<file path="src/rtl/alu_sequencer_pkg.sv">
// Shared ALU definitions (widths, function selects, status flags) plus the
// sequencer's state encodings and command-byte field positions.
`ifndef ALU_SEQUENCER_DEFINES
`define ALU_SEQUENCER_DEFINES
`define DATA_WIDTH       8
`define CONTROL_WIDTH    2
`define OUTPUT_A_PLUS_B  2'b00
`define OUTPUT_A_MINUS_B 2'b01
`define DEFAULT_FLAG     2'b00
`define ZERO_FLAG        2'b01
`define OVERFLOW_FLAG    2'b10
`define NEGATIVE_FLAG    2'b11
`define SEQ_ST_CMD       3'd0
`define SEQ_ST_OPA       3'd1
`define SEQ_ST_OPB       3'd2
`define SEQ_ST_EXEC      3'd3
`define SEQ_ST_RESULT    3'd4
`define CMD_F_LSB        0
`define CMD_CIN_BIT      2
`define CMD_CHAIN_BIT    3
`endif

package alu_sequencer_pkg;

  localparam int DATA_W = `DATA_WIDTH;
  localparam int CTRL_W = `CONTROL_WIDTH;

  localparam int CMD_F_LSB     = `CMD_F_LSB;
  localparam int CMD_CIN_BIT   = `CMD_CIN_BIT;
  localparam int CMD_CHAIN_BIT = `CMD_CHAIN_BIT;

  localparam logic [1:0] FN_ADD = `OUTPUT_A_PLUS_B;
  localparam logic [1:0] FN_SUB = `OUTPUT_A_MINUS_B;

  localparam logic [1:0] FLAG_DEFAULT  = `DEFAULT_FLAG;
  localparam logic [1:0] FLAG_ZERO     = `ZERO_FLAG;
  localparam logic [1:0] FLAG_OVERFLOW = `OVERFLOW_FLAG;
  localparam logic [1:0] FLAG_NEGATIVE = `NEGATIVE_FLAG;

  typedef enum logic [2:0] {
    ST_CMD    = `SEQ_ST_CMD,
    ST_OPA    = `SEQ_ST_OPA,
    ST_OPB    = `SEQ_ST_OPB,
    ST_EXEC   = `SEQ_ST_EXEC,
    ST_RESULT = `SEQ_ST_RESULT
  } seq_state_e;

endpackage

</file>
<file path="src/rtl/alu_sequencer.sv">
// Byte-stream front end for the 8-bit ALU: parses cmd/A/B frames, runs one
// ALU cycle, and returns result, carry and status on a valid/ready port.
//
// state  | meaning
// CMD    | wait for command byte, latch function and carry-in
// OPA    | wait for operand A
// OPB    | wait for operand B
// EXEC   | ALU inputs stable for one cycle, result captured at the edge
// RESULT | result valid, held until the consumer takes it
module alu_sequencer
  import alu_sequencer_pkg::*;
#(
  parameter int DATA_WIDTH    = DATA_W,
  parameter int CONTROL_WIDTH = CTRL_W
) (
  input  logic                     clk_i,
  input  logic                     rst_i,
  input  logic                     clear_i,
  input  logic [DATA_WIDTH-1:0]    in_data_i,
  input  logic                     in_valid_i,
  output logic                     in_ready_o,
  output logic [DATA_WIDTH-1:0]    a8_o,
  output logic [DATA_WIDTH-1:0]    b8_o,
  output logic [CONTROL_WIDTH-1:0] f8_o,
  output logic                     carry_borrow_o,
  input  logic [DATA_WIDTH-1:0]    y8_i,
  input  logic                     carry_borrow_i,
  input  logic [1:0]               status_flag_i,
  output logic [DATA_WIDTH-1:0]    res_data_o,
  output logic                     res_carry_o,
  output logic [1:0]               res_status_o,
  output logic                     res_chain_zero_o,
  output logic                     res_valid_o,
  input  logic                     res_ready_i
);

  seq_state_e r_state;
  seq_state_e w_next_state;

  logic [DATA_WIDTH-1:0]    r_a;
  logic [DATA_WIDTH-1:0]    r_b;
  logic [CONTROL_WIDTH-1:0] r_f;
  logic                     r_cb;
  logic                     r_carry;
  logic                     r_chain;
  logic [DATA_WIDTH-1:0]    r_res_data;
  logic                     r_res_carry;
  logic [1:0]               r_res_status;
  logic                     r_chain_zero;

  logic w_in_fire;
  logic w_res_fire;
  logic w_y_zero;

  always_comb begin
    in_ready_o = 1'b0;
    res_valid_o = 1'b0;
    case (r_state)
      ST_CMD, ST_OPA, ST_OPB: in_ready_o = 1'b1;
      ST_RESULT:              res_valid_o = 1'b1;
      default: ;
    endcase
  end

  assign w_in_fire  = in_valid_i && in_ready_o && !clear_i;
  assign w_res_fire = res_valid_o && res_ready_i && !clear_i;
  assign w_y_zero   = (y8_i == '0);

  always_ff @(posedge clk_i or posedge rst_i) begin
    if (rst_i) r_state <= ST_CMD;
    else       r_state <= w_next_state;
  end

  always_comb begin
    w_next_state = r_state;
    if (clear_i) begin
      w_next_state = ST_CMD;
    end else begin
      case (r_state)
        ST_CMD:    if (w_in_fire) w_next_state = ST_OPA;
        ST_OPA:    if (w_in_fire) w_next_state = ST_OPB;
        ST_OPB:    if (w_in_fire) w_next_state = ST_EXEC;
        ST_EXEC:   w_next_state = ST_RESULT;
        ST_RESULT: if (w_res_fire) w_next_state = ST_CMD;
        default:   w_next_state = ST_CMD;
      endcase
    end
  end

  // Operand and result registers intentionally survive clear_i.
  always_ff @(posedge clk_i or posedge rst_i) begin
    if (rst_i) begin
      r_a          <= '0;
      r_b          <= '0;
      r_f          <= '0;
      r_cb         <= 1'b0;
      r_carry      <= 1'b0;
      r_chain      <= 1'b0;
      r_res_data   <= '0;
      r_res_carry  <= 1'b0;
      r_res_status <= 2'b00;
      r_chain_zero <= 1'b1;
    end else if (clear_i) begin
      r_carry      <= 1'b0;
      r_chain_zero <= 1'b1;
    end else begin
      case (r_state)
        ST_CMD: if (w_in_fire) begin
          r_f     <= in_data_i[CMD_F_LSB +: CONTROL_WIDTH];
          r_cb    <= in_data_i[CMD_CHAIN_BIT] ? r_carry : in_data_i[CMD_CIN_BIT];
          r_chain <= in_data_i[CMD_CHAIN_BIT];
        end
        ST_OPA: if (w_in_fire) r_a <= in_data_i;
        ST_OPB: if (w_in_fire) r_b <= in_data_i;
        ST_EXEC: begin
          r_res_data   <= y8_i;
          r_res_carry  <= carry_borrow_i;
          r_res_status <= status_flag_i;
          r_carry      <= carry_borrow_i;
          r_chain_zero <= r_chain ? (w_y_zero && r_chain_zero) : w_y_zero;
        end
        default: ;
      endcase
    end
  end

  assign a8_o             = r_a;
  assign b8_o             = r_b;
  assign f8_o             = r_f;
  assign carry_borrow_o   = r_cb;
  assign res_data_o       = r_res_data;
  assign res_carry_o      = r_res_carry;
  assign res_status_o     = r_res_status;
  assign res_chain_zero_o = r_chain_zero;

endmodule

</file>
<file path="config.mk">
export PLATFORM = asap7
export DESIGN_NAME = alu_sequencer
export DESIGN_NICKNAME = d
export VERILOG_FILES = /design/src/rtl/alu_sequencer_pkg.sv /design/src/rtl/alu_sequencer.sv
export SDC_FILE = /design/constraint.sdc
export NUM_CORES = 1
export LEC_CHECK = 0
export BUFFER_PORTS_ARGS = -buffer_cell BUFx2_ASAP7_75t_R
export CAP_MARGIN = 20
export CORE_MARGIN = 1
export CORE_UTILIZATION = 56
export CORNER = BC
export DETAILED_ROUTE_END_ITERATION = 10
export PLACE_DENSITY = 0.85
export SLEW_MARGIN = 20
export SYNTH_ARGS = -nofsm -noshare
export SYNTH_HDL_FRONTEND = slang
export SYNTH_SLANG_ARGS = --single-unit
export TNS_END_PERCENT = 5
</file>
<file path="constraint.sdc">
# times in ps, capacitances in fF
create_clock -name clk_i -period 340 [get_ports clk_i]
set_clock_uncertainty 15 [all_clocks]
set_input_delay 68 -clock clk_i [delete_from_list [all_inputs] [get_ports clk_i]]
set_output_delay 68 -clock clk_i [all_outputs]
set_load 5 [all_outputs]
</file>
Yosys cells after proc, flatten, opt, wreduce, memory -nomap -nowiden
Cells that the tools add are included.

Add/subtract/negate cells: 0. Multipliers: 0. Divide/modulo/power cells: 0. $lt $le $gt $ge: 0. Equality and inequality tests: 8. Shift-type cells: 0. Muxes and demuxes: 14. Bitwise operators: 1. Reductions and logical operators: 15.

Operators by type and width (number): $mux W3 (5); $pmux W3 S5 (1); $ne A3 B3 Y1 const B (4); $reduce_and A3 Y1 (3); $logic_not A8 Y1 (1); $mux W1 (8); $eq A3 B2 Y1 const B (2); $logic_and A1 B1 Y1 (5); $reduce_and A4 Y1 (1); $eq A3 B1 Y1 const B (1); $eq A3 B3 Y1 const B (1); $logic_not A3 Y1 (1); $reduce_or A3 Y1 (1); $reduce_and A2 Y1 (1); $reduce_bool A2 Y1 (1); $logic_not A1 Y1 (1); $not A1 Y1 (1).

Register bits: 36. Bits in latches: 0. RAM bits: 0. Bits in read-only memories: 0. Input bits: 24. Output and inout bits: 33. Logic and storage cells: 49. Memories kept: 0.

Logic depth before layout (Yosys ltp)
Gate-level depths: netlist of the first run.

Depth after elaboration: 8. Depth in mapped cells: 7. Depth with buffers taken out: 4.

Worst setup path before layout of the first run
No wires, ideal clock.

Kind: in2reg. From: input port in_valid_i. To: register r_b[0], in the netlist b8_o[0]. Setup time: 14.6 ps. Arrival: 162.4 ps. Data required time: 310.4 ps. Slack: 147.9 ps. Stages: 6. Path buffers: 2. Cell sequence: INVx1 -> OR5x1 -> BUFx6f -> BUFx12f -> NAND2x1 -> OA21x2.

Word-level cells in the longest chain between the ends: 3.

Ends and longest elaborated chain: from (decl) (RTL line alu_sequencer.sv:20) `input logic in_valid_i,`; $logic_and A1 B1 Y1 (2 in series) (RTL line alu_sequencer.sv:65) `assign w_in_fire = in_valid_i && in_ready_o && !clear_i;`; $reduce_and A3 Y1 (no line); to (signal assigned) (RTL line alu_sequencer.sv:114) `ST_OPB: if (w_in_fire) r_b <= in_data_i;`; to (decl) (RTL line alu_sequencer.sv:41) `logic [DATA_WIDTH-1:0] r_b;`.

No other way between the ends. A chain may end at the register's enable or synchronous reset.

Final worst setup path of the first run
From: register r_state[2]. To: output port res_valid_o.

Word-level cells in the longest chain between the ends: 2.

Ends and longest elaborated chain: from (decl) (RTL line alu_sequencer.sv:37) `seq_state_e r_state;`; from (signal assigned) (RTL line alu_sequencer.sv:71) `else r_state <= w_next_state;`; $eq A3 B3 Y1 (RTL line alu_sequencer.sv:58) `case (r_state)`; $mux W1 (RTL line alu_sequencer.sv:58); to (decl) (RTL line alu_sequencer.sv:33) `output logic res_valid_o,`.

No other way between the ends.

==> flow_summary.yaml, run 1 <==
detailed_routing:
  drc: 0
  wl_um: 430
  via_count: 1709
  drt_iter0_drc: 13
  wl_per_cell_um: 1.39
  viasPerCell: 5.51
  drtPass1Iterations: 3
  ant_nets: 0
power_and_ir_drop:
  vdd_drop_max_uv: 2830
  p_per_area_nw_per_um2: 17600
  power.leakage_nw: 15.6
floorplanning:
  die_height_um: 8.69
  dieArea_um2: 75.6
  io_pins: 57
  dieWidth_um: 8.69
  start_util: 0.583
  row_count: 24
  core_um2: 43.0
timing:
  slew_headroom: 0.607
  min_period_over_period: 0.714
  rsz0062_at_grt: "no"
  setup_viol: 0
  drv_slew: 0
  min_period_ps: 243
  setup_ws_ps: 97.3
  hold_viol: 0
  max_slew.worst_pin.slew_ps: 126
  fmax_mhz: 4120
  fin_tns_setup_ps: 0
worst_setup_path:
  path_max_fanout: 6
  critPathBufInv: 2
  crit_slowest_cell: "DFFASRHQNx1"
  crit_path_start_kind: "flip-flop"
  rr_startpoint: "r_state[0]"
  worst_path_largest_cell_delay_ps: 54
  cp_data_arrival_time_ps: 160
  cp-end-kind: "output port"
  crit_type: "reg2out"
  r2r-end: "b8_o[4]"
  critPathRequiredTime_ps: 257
  ff2ff_path_depth: 4
  crit_path_cell_trace: "INVx1 -> AND3x1 -> BUFx2"
  crit_family: "flip-flops"
  r2r_slack_ps: 121
final_layout:
  multi_input_area_um2: 8.33
  area_delta_synth_final_pct: 27.0
  fillers: 250
  fin_nets: 285
  final_common_cell: "BUFx2"
  fin_area_um2: 31.9
  antenna_cells: 0
  drive_above_1_share: 0.420
  layout_common_cells: "61 x BUFx2, 38 x INVx1, 36 x DFFASRHQNx1, 36 x TIEHIx1, 33 x OA21x2"
  regArea_um2: 13.6
placement:
  pre_cts_slack_ps: 105
  gp_congestion: 0.513
  io_buffers: 56
  dp_hpwl_um: 330
  place_area_um2: 30.9
clocking:
  cts_tree: "built"
  cts_sinks: 36
  cts_setup_buffers: 0
  clk_pin_slew_worst_paths_ps: 23
  root_buffer: "BUFx2"
  numCtsBuffers: 5
  cts_resized: 0
  insertion_delay_ps: 37
  clk_path_buf_depth: 2
  htreeDepth: 2
  hold_buffers: 0
yosys:
  synth_area_leaders: "DFFASRHQNx1 54%, OA21x2 13%, NAND2x1 9.1%"
  synth_top_cell_by_area: "DFFASRHQNx1"
  ys_types: 20
  ys_warn_count: 1
  avgSynthCellArea_um2: 0.148
  syn-cell-area_um2: 25.1
  ys_ff_latch: 36
  synthCells: 170
  ys_seq_area_frac: 0.544
  yosysTopAreaCellShare: 0.544
grt:
  overflow: 0
  grt_max_degree: 21
  grt_pass1_vias: 1611
  grt_pass1_wl_um: 711
  grt.total_usage: 0.0739
hold_path:
  worstHoldPathCells: 2
  hold_path.class: "in2reg"
  hp-start: "clear_i"
  hold_path_end: "r_state[2]"
run_status:
  status: "finished clean"
flow_run:
  drv_cap: 0
## cell type report
| cell class | count | share of cell area |
|---|---|---|
| repair buffers | 57 | 0.131 |
| flip-flops and latches | 36 | 0.428 |
| well taps | 48 | 0.0439 |
| clock buffers | 8 | 0.0316 |
| multi-input cells | 86 | 0.261 |
| tie cells | 36 | 0.0494 |
| inverters | 39 | 0.0549 |
## synthesized netlist by cell type
cell	instances
BUFx2	1
INVx1	38
BUFx12f	2
OR2x2	7
OR3x1	1
DFFASRHQNx1	36
AND3x1	4
OA211x2	2
TIEHIx1	1
OA21x2	33
AOI21x1	2
OR4x1	4
NOR2x1	1
AO21x1	2
NAND2x2	1
NAND2x1	26
OR5x1	2
OR4x2	1
INVx4	1
BUFx6f	5
## worst max-delay path by stage
stage                          start           to  depth (start not counted)
after global routing      r_state[2]  res_valid_o                          3
after global placement    in_valid_i      b8_o[5]                          5
final                     r_state[2]  res_valid_o                          3
after CTS                 r_state[2]  res_valid_o                          3
after detailed placement  in_valid_i      b8_o[4]                          5
after floorplan           in_valid_i      b8_o[0]                          6
## per-layer routing
metal,vias up,part of all wire,global-route usage,wire length (µm)
M1,669,-,-,-
M2,899,0.37,0.165,161
M3,108,0.45,0.125,195
M4,33,0.098,0.0367,42
M5,0,0.070,0.0430,30
M6,0,0,0,0
M7,-,0,0,0
## per-stage QoR
step                std cells  hold slack (ps)  power, mW  utilization
floorplan                 205             31.5      0.386            -
global placement          302             32.8      0.440        0.717
detailed placement        302             32.9      0.442        0.717
CTS                       310             22.5      0.563        0.741
global route              310             20.8      0.577        0.741
finish                    310             23.4      0.560        0.741
## worst reg2reg max path, stage by stage (launching register included)
cell	delay [ps]
DFFASRHQNx1	70
INVx4	10
OR5x1	68
NAND2x1	25
OA21x2	18
## cells by family after synthesis
family,synth area share
compound gates,0.160
buf+inv,0.123
flops,0.544
other cells,0.00174
simple gates,0.172
## flip-flops by register name, indices dropped and copies added, names as in the netlist, 2 cells and up
register / count
f8_o: 2
res_status_o: 2
a8_o: 8
b8_o: 8
r_state: 3
res_data_o: 8
## power by group
group / leakage [nW] / internal (mW) / switching [mW]
Clock: 0.826 / 0.0725 / 0.0517
Sequential: 4.37 / 0.199 / 0.0263
Combinational: 10.4 / 0.0934 / 0.118
Total: 15.6 / 0.365 / 0.196
No activity file was read; power rests on OpenSTA's default activity.
==> inputs of run 2 (changes only) <==
CORE_UTILIZATION = 47   (was 56)
PLACE_DENSITY = 0.77   (was 0.85)
clock period = 210 ps   (was 340 ps; I/O delays follow)
==> flow_summary.yaml, run 2 (same netlist as run 1, synthesis figures left out) <==
detailed_routing:
  drtPass1Iterations: 3
  wl_per_cell_um: 1.37
  ant_nets: 0
  via_count: 1761
  viasPerCell: 5.34
  drt_iter0_drc: 11
  drc: 0
  wl_um: 451
timing:
  setup_viol: 0
  whs_ps: 1.78
  rsz0062_at_grt: "no"
  min_period_over_period: 0.964
  fmax_mhz: 4940
  drv_slew: 0
  hold_viol: 0
  slew_headroom: 0.748
  max_slew.worst_pin.slew_ps: 80.8
  setup_ws_ps: 7.65
  min_period_ps: 202
worst_setup_path:
  r2r-end: "b8_o[7]"
  r2r_slack_ps: 15
  crit_type: "reg2out"
  path_max_fanout: 6
  ff2ff_path_depth: 6
  crit_path_start_kind: "flip-flop"
  cp-endpoint: "res_valid_o"
  cp-end-kind: "output port"
  rr_startpoint: "r_state[0]"
  worstSetupStartpoint: "r_state[2]"
  cp_data_arrival_time_ps: 145
  critPathRequiredTime_ps: 153
floorplanning:
  io_pins: 57
  die_height_um: 9.31
  row_count: 26
  core_um2: 50.8
  dieArea_um2: 86.6
  start_util: 0.494
  dieWidth_um: 9.31
grt:
  grt_pass1_wl_um: 730
  grt.total_usage: 0.0658
  grtUsagem2: 0.146
  busiest_layer: "M2"
  grt_pass1_vias: 1653
  grt_use_m4: 0.0370
  grtUsagem3: 0.113
  overflow: 0
  grt_max_degree: 37
final_layout:
  antenna_cells: 0
  layout_common_cells: "69 x BUFx2, 38 x INVx1, 36 x DFFASRHQNx1, 36 x TIEHIx1, 33 x OA21x2"
  area_delta_synth_final_pct: 32.8
  fin_util: 0.656
  drive_above_1_share: 0.453
  final_common_cell: "BUFx2"
  stdcell_count: 330
  fin_nets: 301
placement:
  dpl.cell_count: 309
  dp_hpwl_um: 323
  pre_cts_slack_ps: 21.0
  gp_congestion: 0.510
  io_buffers: 56
clocking:
  cts_sinks: 36
  insertion_delay_ps: 38
  clk_pin_slew_worst_paths_ps: 24
  numCtsBuffers: 5
  htreeDepth: 2
  cts_tree: "built"
  root_buffer: "BUFx2"
  clk_path_buf_depth: 2
  cts_resized: 0
power_and_ir_drop:
  power.leakage_nw: 17.1
  power_mw: 0.916
  vdd_drop_max_uv: 4860
  p_per_area_nw_per_um2: 27500
run_status:
  status: "finished clean"
flow_run:
  drv_cap: 0
hold_path:
  hold_path.class: "in2reg"
-- run 2: changes by cell type in the layout (fill, tap and decap cells not counted) --
cell / previous run / this run
BUFx2: 61 / 69
BUFx3: 1 / 8
BUFx6f: 0 / 1
-- run 2: area by class of cell --
cell class	instances	area, µm²
multi-input cells	86	8.33
well taps	52	1.52
fillers	310	17.5
flip-flops and latches	36	13.6
tie cells	36	1.57
inverters	39	1.75
repair buffers	73	5.51
clock buffers	8	1.01
-- run 2: worst min-delay path by stage --
stage,start,end,slack (ps),cells after the start
floorplan,clear_i,r_state[2],21,1
global placement,f8_o[0],f8_o[0],33,2
detailed placement,res_data_o[7],res_data_o[7],33,2
CTS,in_data_i[5],a8_o[5],0.6,2
global route,y8_i[5],res_data_o[5],-0.4,2
finish,y8_i[5],res_data_o[5],2,2
-- run 2: metal layers --
| metal | up-vias | wire length [µm] |
|---|---|---|
| M7 | - | 0 |
| M4 | 31 | 53 |
| M1 | 701 | - |
| M5 | 2 | 28 |
| M3 | 108 | 199 |
| M6 | 0 | 0 |
| M2 | 919 | 169 |
-- run 2: repair_timing --
action                                  CTS  global route
setup buffers                             1             4
hold buffers                              1             7
endpoints found under the setup margin    2             2
endpoints found under the hold margin     1            10
-- run 2: critical path, cell delays in order (launching register included) --
cell and delay (ps):
DFFASRHQNx1 46, INVx1 20, AND3x1 21, BUFx2 19
-- run 2: power breakdown --
| part | leakage, nW | switching (mW) | internal [mW] |
|---|---|---|---|
| Combinational | 11.9 | 0.194 | 0.157 |
| Clock | 0.826 | 0.0855 | 0.117 |
| Sequential | 4.37 | 0.0410 | 0.322 |
-- run 2: metrics by stage --
stage	area (µm²)	TNS, ps
global route	33.3	0
global placement	31.2	0
detailed placement	31.2	0
finish	33.3	0
floorplan	26.6	0
CTS	32.4	-0.363
==> inputs of run 3 (changes only) <==
CAP_MARGIN = 15   (was 20)
CORE_ASPECT_RATIO = 1.2   (was default)
==> flow_summary.yaml, run 3 (same netlist as run 1, synthesis figures left out) <==
run_status:
  status: "finished clean"
worst_setup_path:
  crit_slowest_cell: "DFFASRHQNx1"
  r2r_slack_ps: 22
  crit_path_cell_trace: "BUFx3 -> AND3x1 -> BUFx3"
  crit_type: "reg2out"
  critPathRequiredTime_ps: 153
  crit_family: "flip-flops"
  path_max_fanout: 6
  crit_path_start_kind: "flip-flop"
  rr_startpoint: "r_state[1]"
  ff2ff_path_depth: 5
  cp_common_cell: "BUFx3"
  r2r-end: "a8_o[4]"
  cp-end-kind: "output port"
  cp_data_arrival_time_ps: 145
  worst_path_largest_cell_delay_ps: 51
  critPathBufInv: 2
  worstSetupStartpoint: "r_state[0]"
detailed_routing:
  via_count: 1761
  routedLengthm2_um: 174
  ant_nets: 0
  drtPass1Iterations: 2
  wl_um: 442
  routed-wl-m3_um: 202
  drc: 0
  drt_iter0_drc: 20
  wl_m4_um: 35
  wl_per_cell_um: 1.32
  viasPerCell: 5.27
final_layout:
  final_common_cell: "BUFx2"
  fin_nets: 299
  area_delta_synth_final_pct: 32.9
  drive_above_1_share: 0.449
  layout_common_cells: "67 x BUFx2, 38 x INVx1, 36 x DFFASRHQNx1, 36 x TIEHIx1, 33 x OA21x2"
  antenna_cells: 0
timing:
  whs_ps: 1.80
  hold_viol: 0
  setup_ws_ps: 7.54
  drv_slew: 0
  rsz0062_at_grt: "no"
  min_period_ps: 202
  setup_viol: 0
  fmax_mhz: 4940
  slew_headroom: 0.747
  min_period_over_period: 0.964
  max_slew.worst_pin.slew_ps: 80.8
grt:
  grt_max_degree: 37
  grt.total_usage: 0.0655
  overflow: 0
  grt_pass1_vias: 1672
  grt_pass1_wl_um: 731
placement:
  io_buffers: 56
  dp_hpwl_um: 329
  gp_congestion: 0.504
  pre_cts_slack_ps: 23.7
floorplanning:
  row_count: 29
  die_height_um: 10.0
  dieArea_um2: 86.7
  core_um2: 52.0
  io_pins: 57
  dieWidth_um: 8.67
  start_util: 0.482
power_and_ir_drop:
  vdd_drop_max_uv: 5070
  p_per_area_nw_per_um2: 27400
  power.leakage_nw: 17.0
hold_path:
  worstHoldPathCells: 2
  hp-start: "y8_i[4]"
  hold_path_end: "res_data_o[4]"
  hold_path.class: "in2reg"
clocking:
  htreeDepth: 2
  cts_sinks: 36
  numCtsBuffers: 5
  root_buffer: "BUFx2"
  insertion_delay_ps: 38
  clk_path_buf_depth: 2
  cts_tree: "built"
  clk_pin_slew_worst_paths_ps: 24
flow_run:
  drv_cap: 0
-- run 3: final cells by class --
cell class	count	area, µm²
tap	58	1.69
sequential	36	13.6
timing repair buffer	71	5.37
multi-input combinational	86	8.33
tie	36	1.57
clock buffer	8	1.01
inverter	39	1.75
fill	302	18.6
-- run 3: per-layer routing --
layer | track usage | vias up | share of wire
M7 | 0 | - | 0
M6 | 0 | 0 | 0
M5 | 0.0318 | 0 | 0.066
M4 | 0.0306 | 27 | 0.079
M3 | 0.119 | 82 | 0.46
M2 | 0.143 | 955 | 0.39
M1 | - | 697 | -
-- run 3: how the worst max path moves through the flow --
| stage | end | slack (ps) | cells past startpoint |
|---|---|---|---|
| detailed placement | res_data_o[7] | 24 | 5 |
| global placement | res_data_o[6] | 26 | 5 |
| floorplan | b8_o[0] | 27 | 6 |
| global route | res_valid_o | 3 | 3 |
| CTS | res_valid_o | -2 | 3 |
| finish | res_valid_o | 8 | 3 |
-- run 3: where the power goes --
group	switching (mW)	total [mW]	internal [mW]
Combinational	0.193	0.348	0.156
Sequential	0.0417	0.363	0.322
Clock	0.0854	0.203	0.117
-- run 3: metrics by stage --
step	total power [mW]	util	TNS, ps	area [µm²]	cells
detailed placement	0.716	0.606	0	31.5	316
finish	0.915	0.641	0	33.4	334
global placement	0.713	0.606	0	31.5	316
CTS	0.916	0.630	-2.56	32.8	326
floorplan	0.624	-	0	26.6	205
global route	0.941	0.641	0	33.4	334
-- run 3: what timing repair did --
item                       4_1_cts  5_1_grt
hold endpoints to repair         1       10
gates cloned                     0        0
setup endpoints to repair        2        2
hold buffers                     1        7
setup buffers                    1        1
resized for setup                4        0
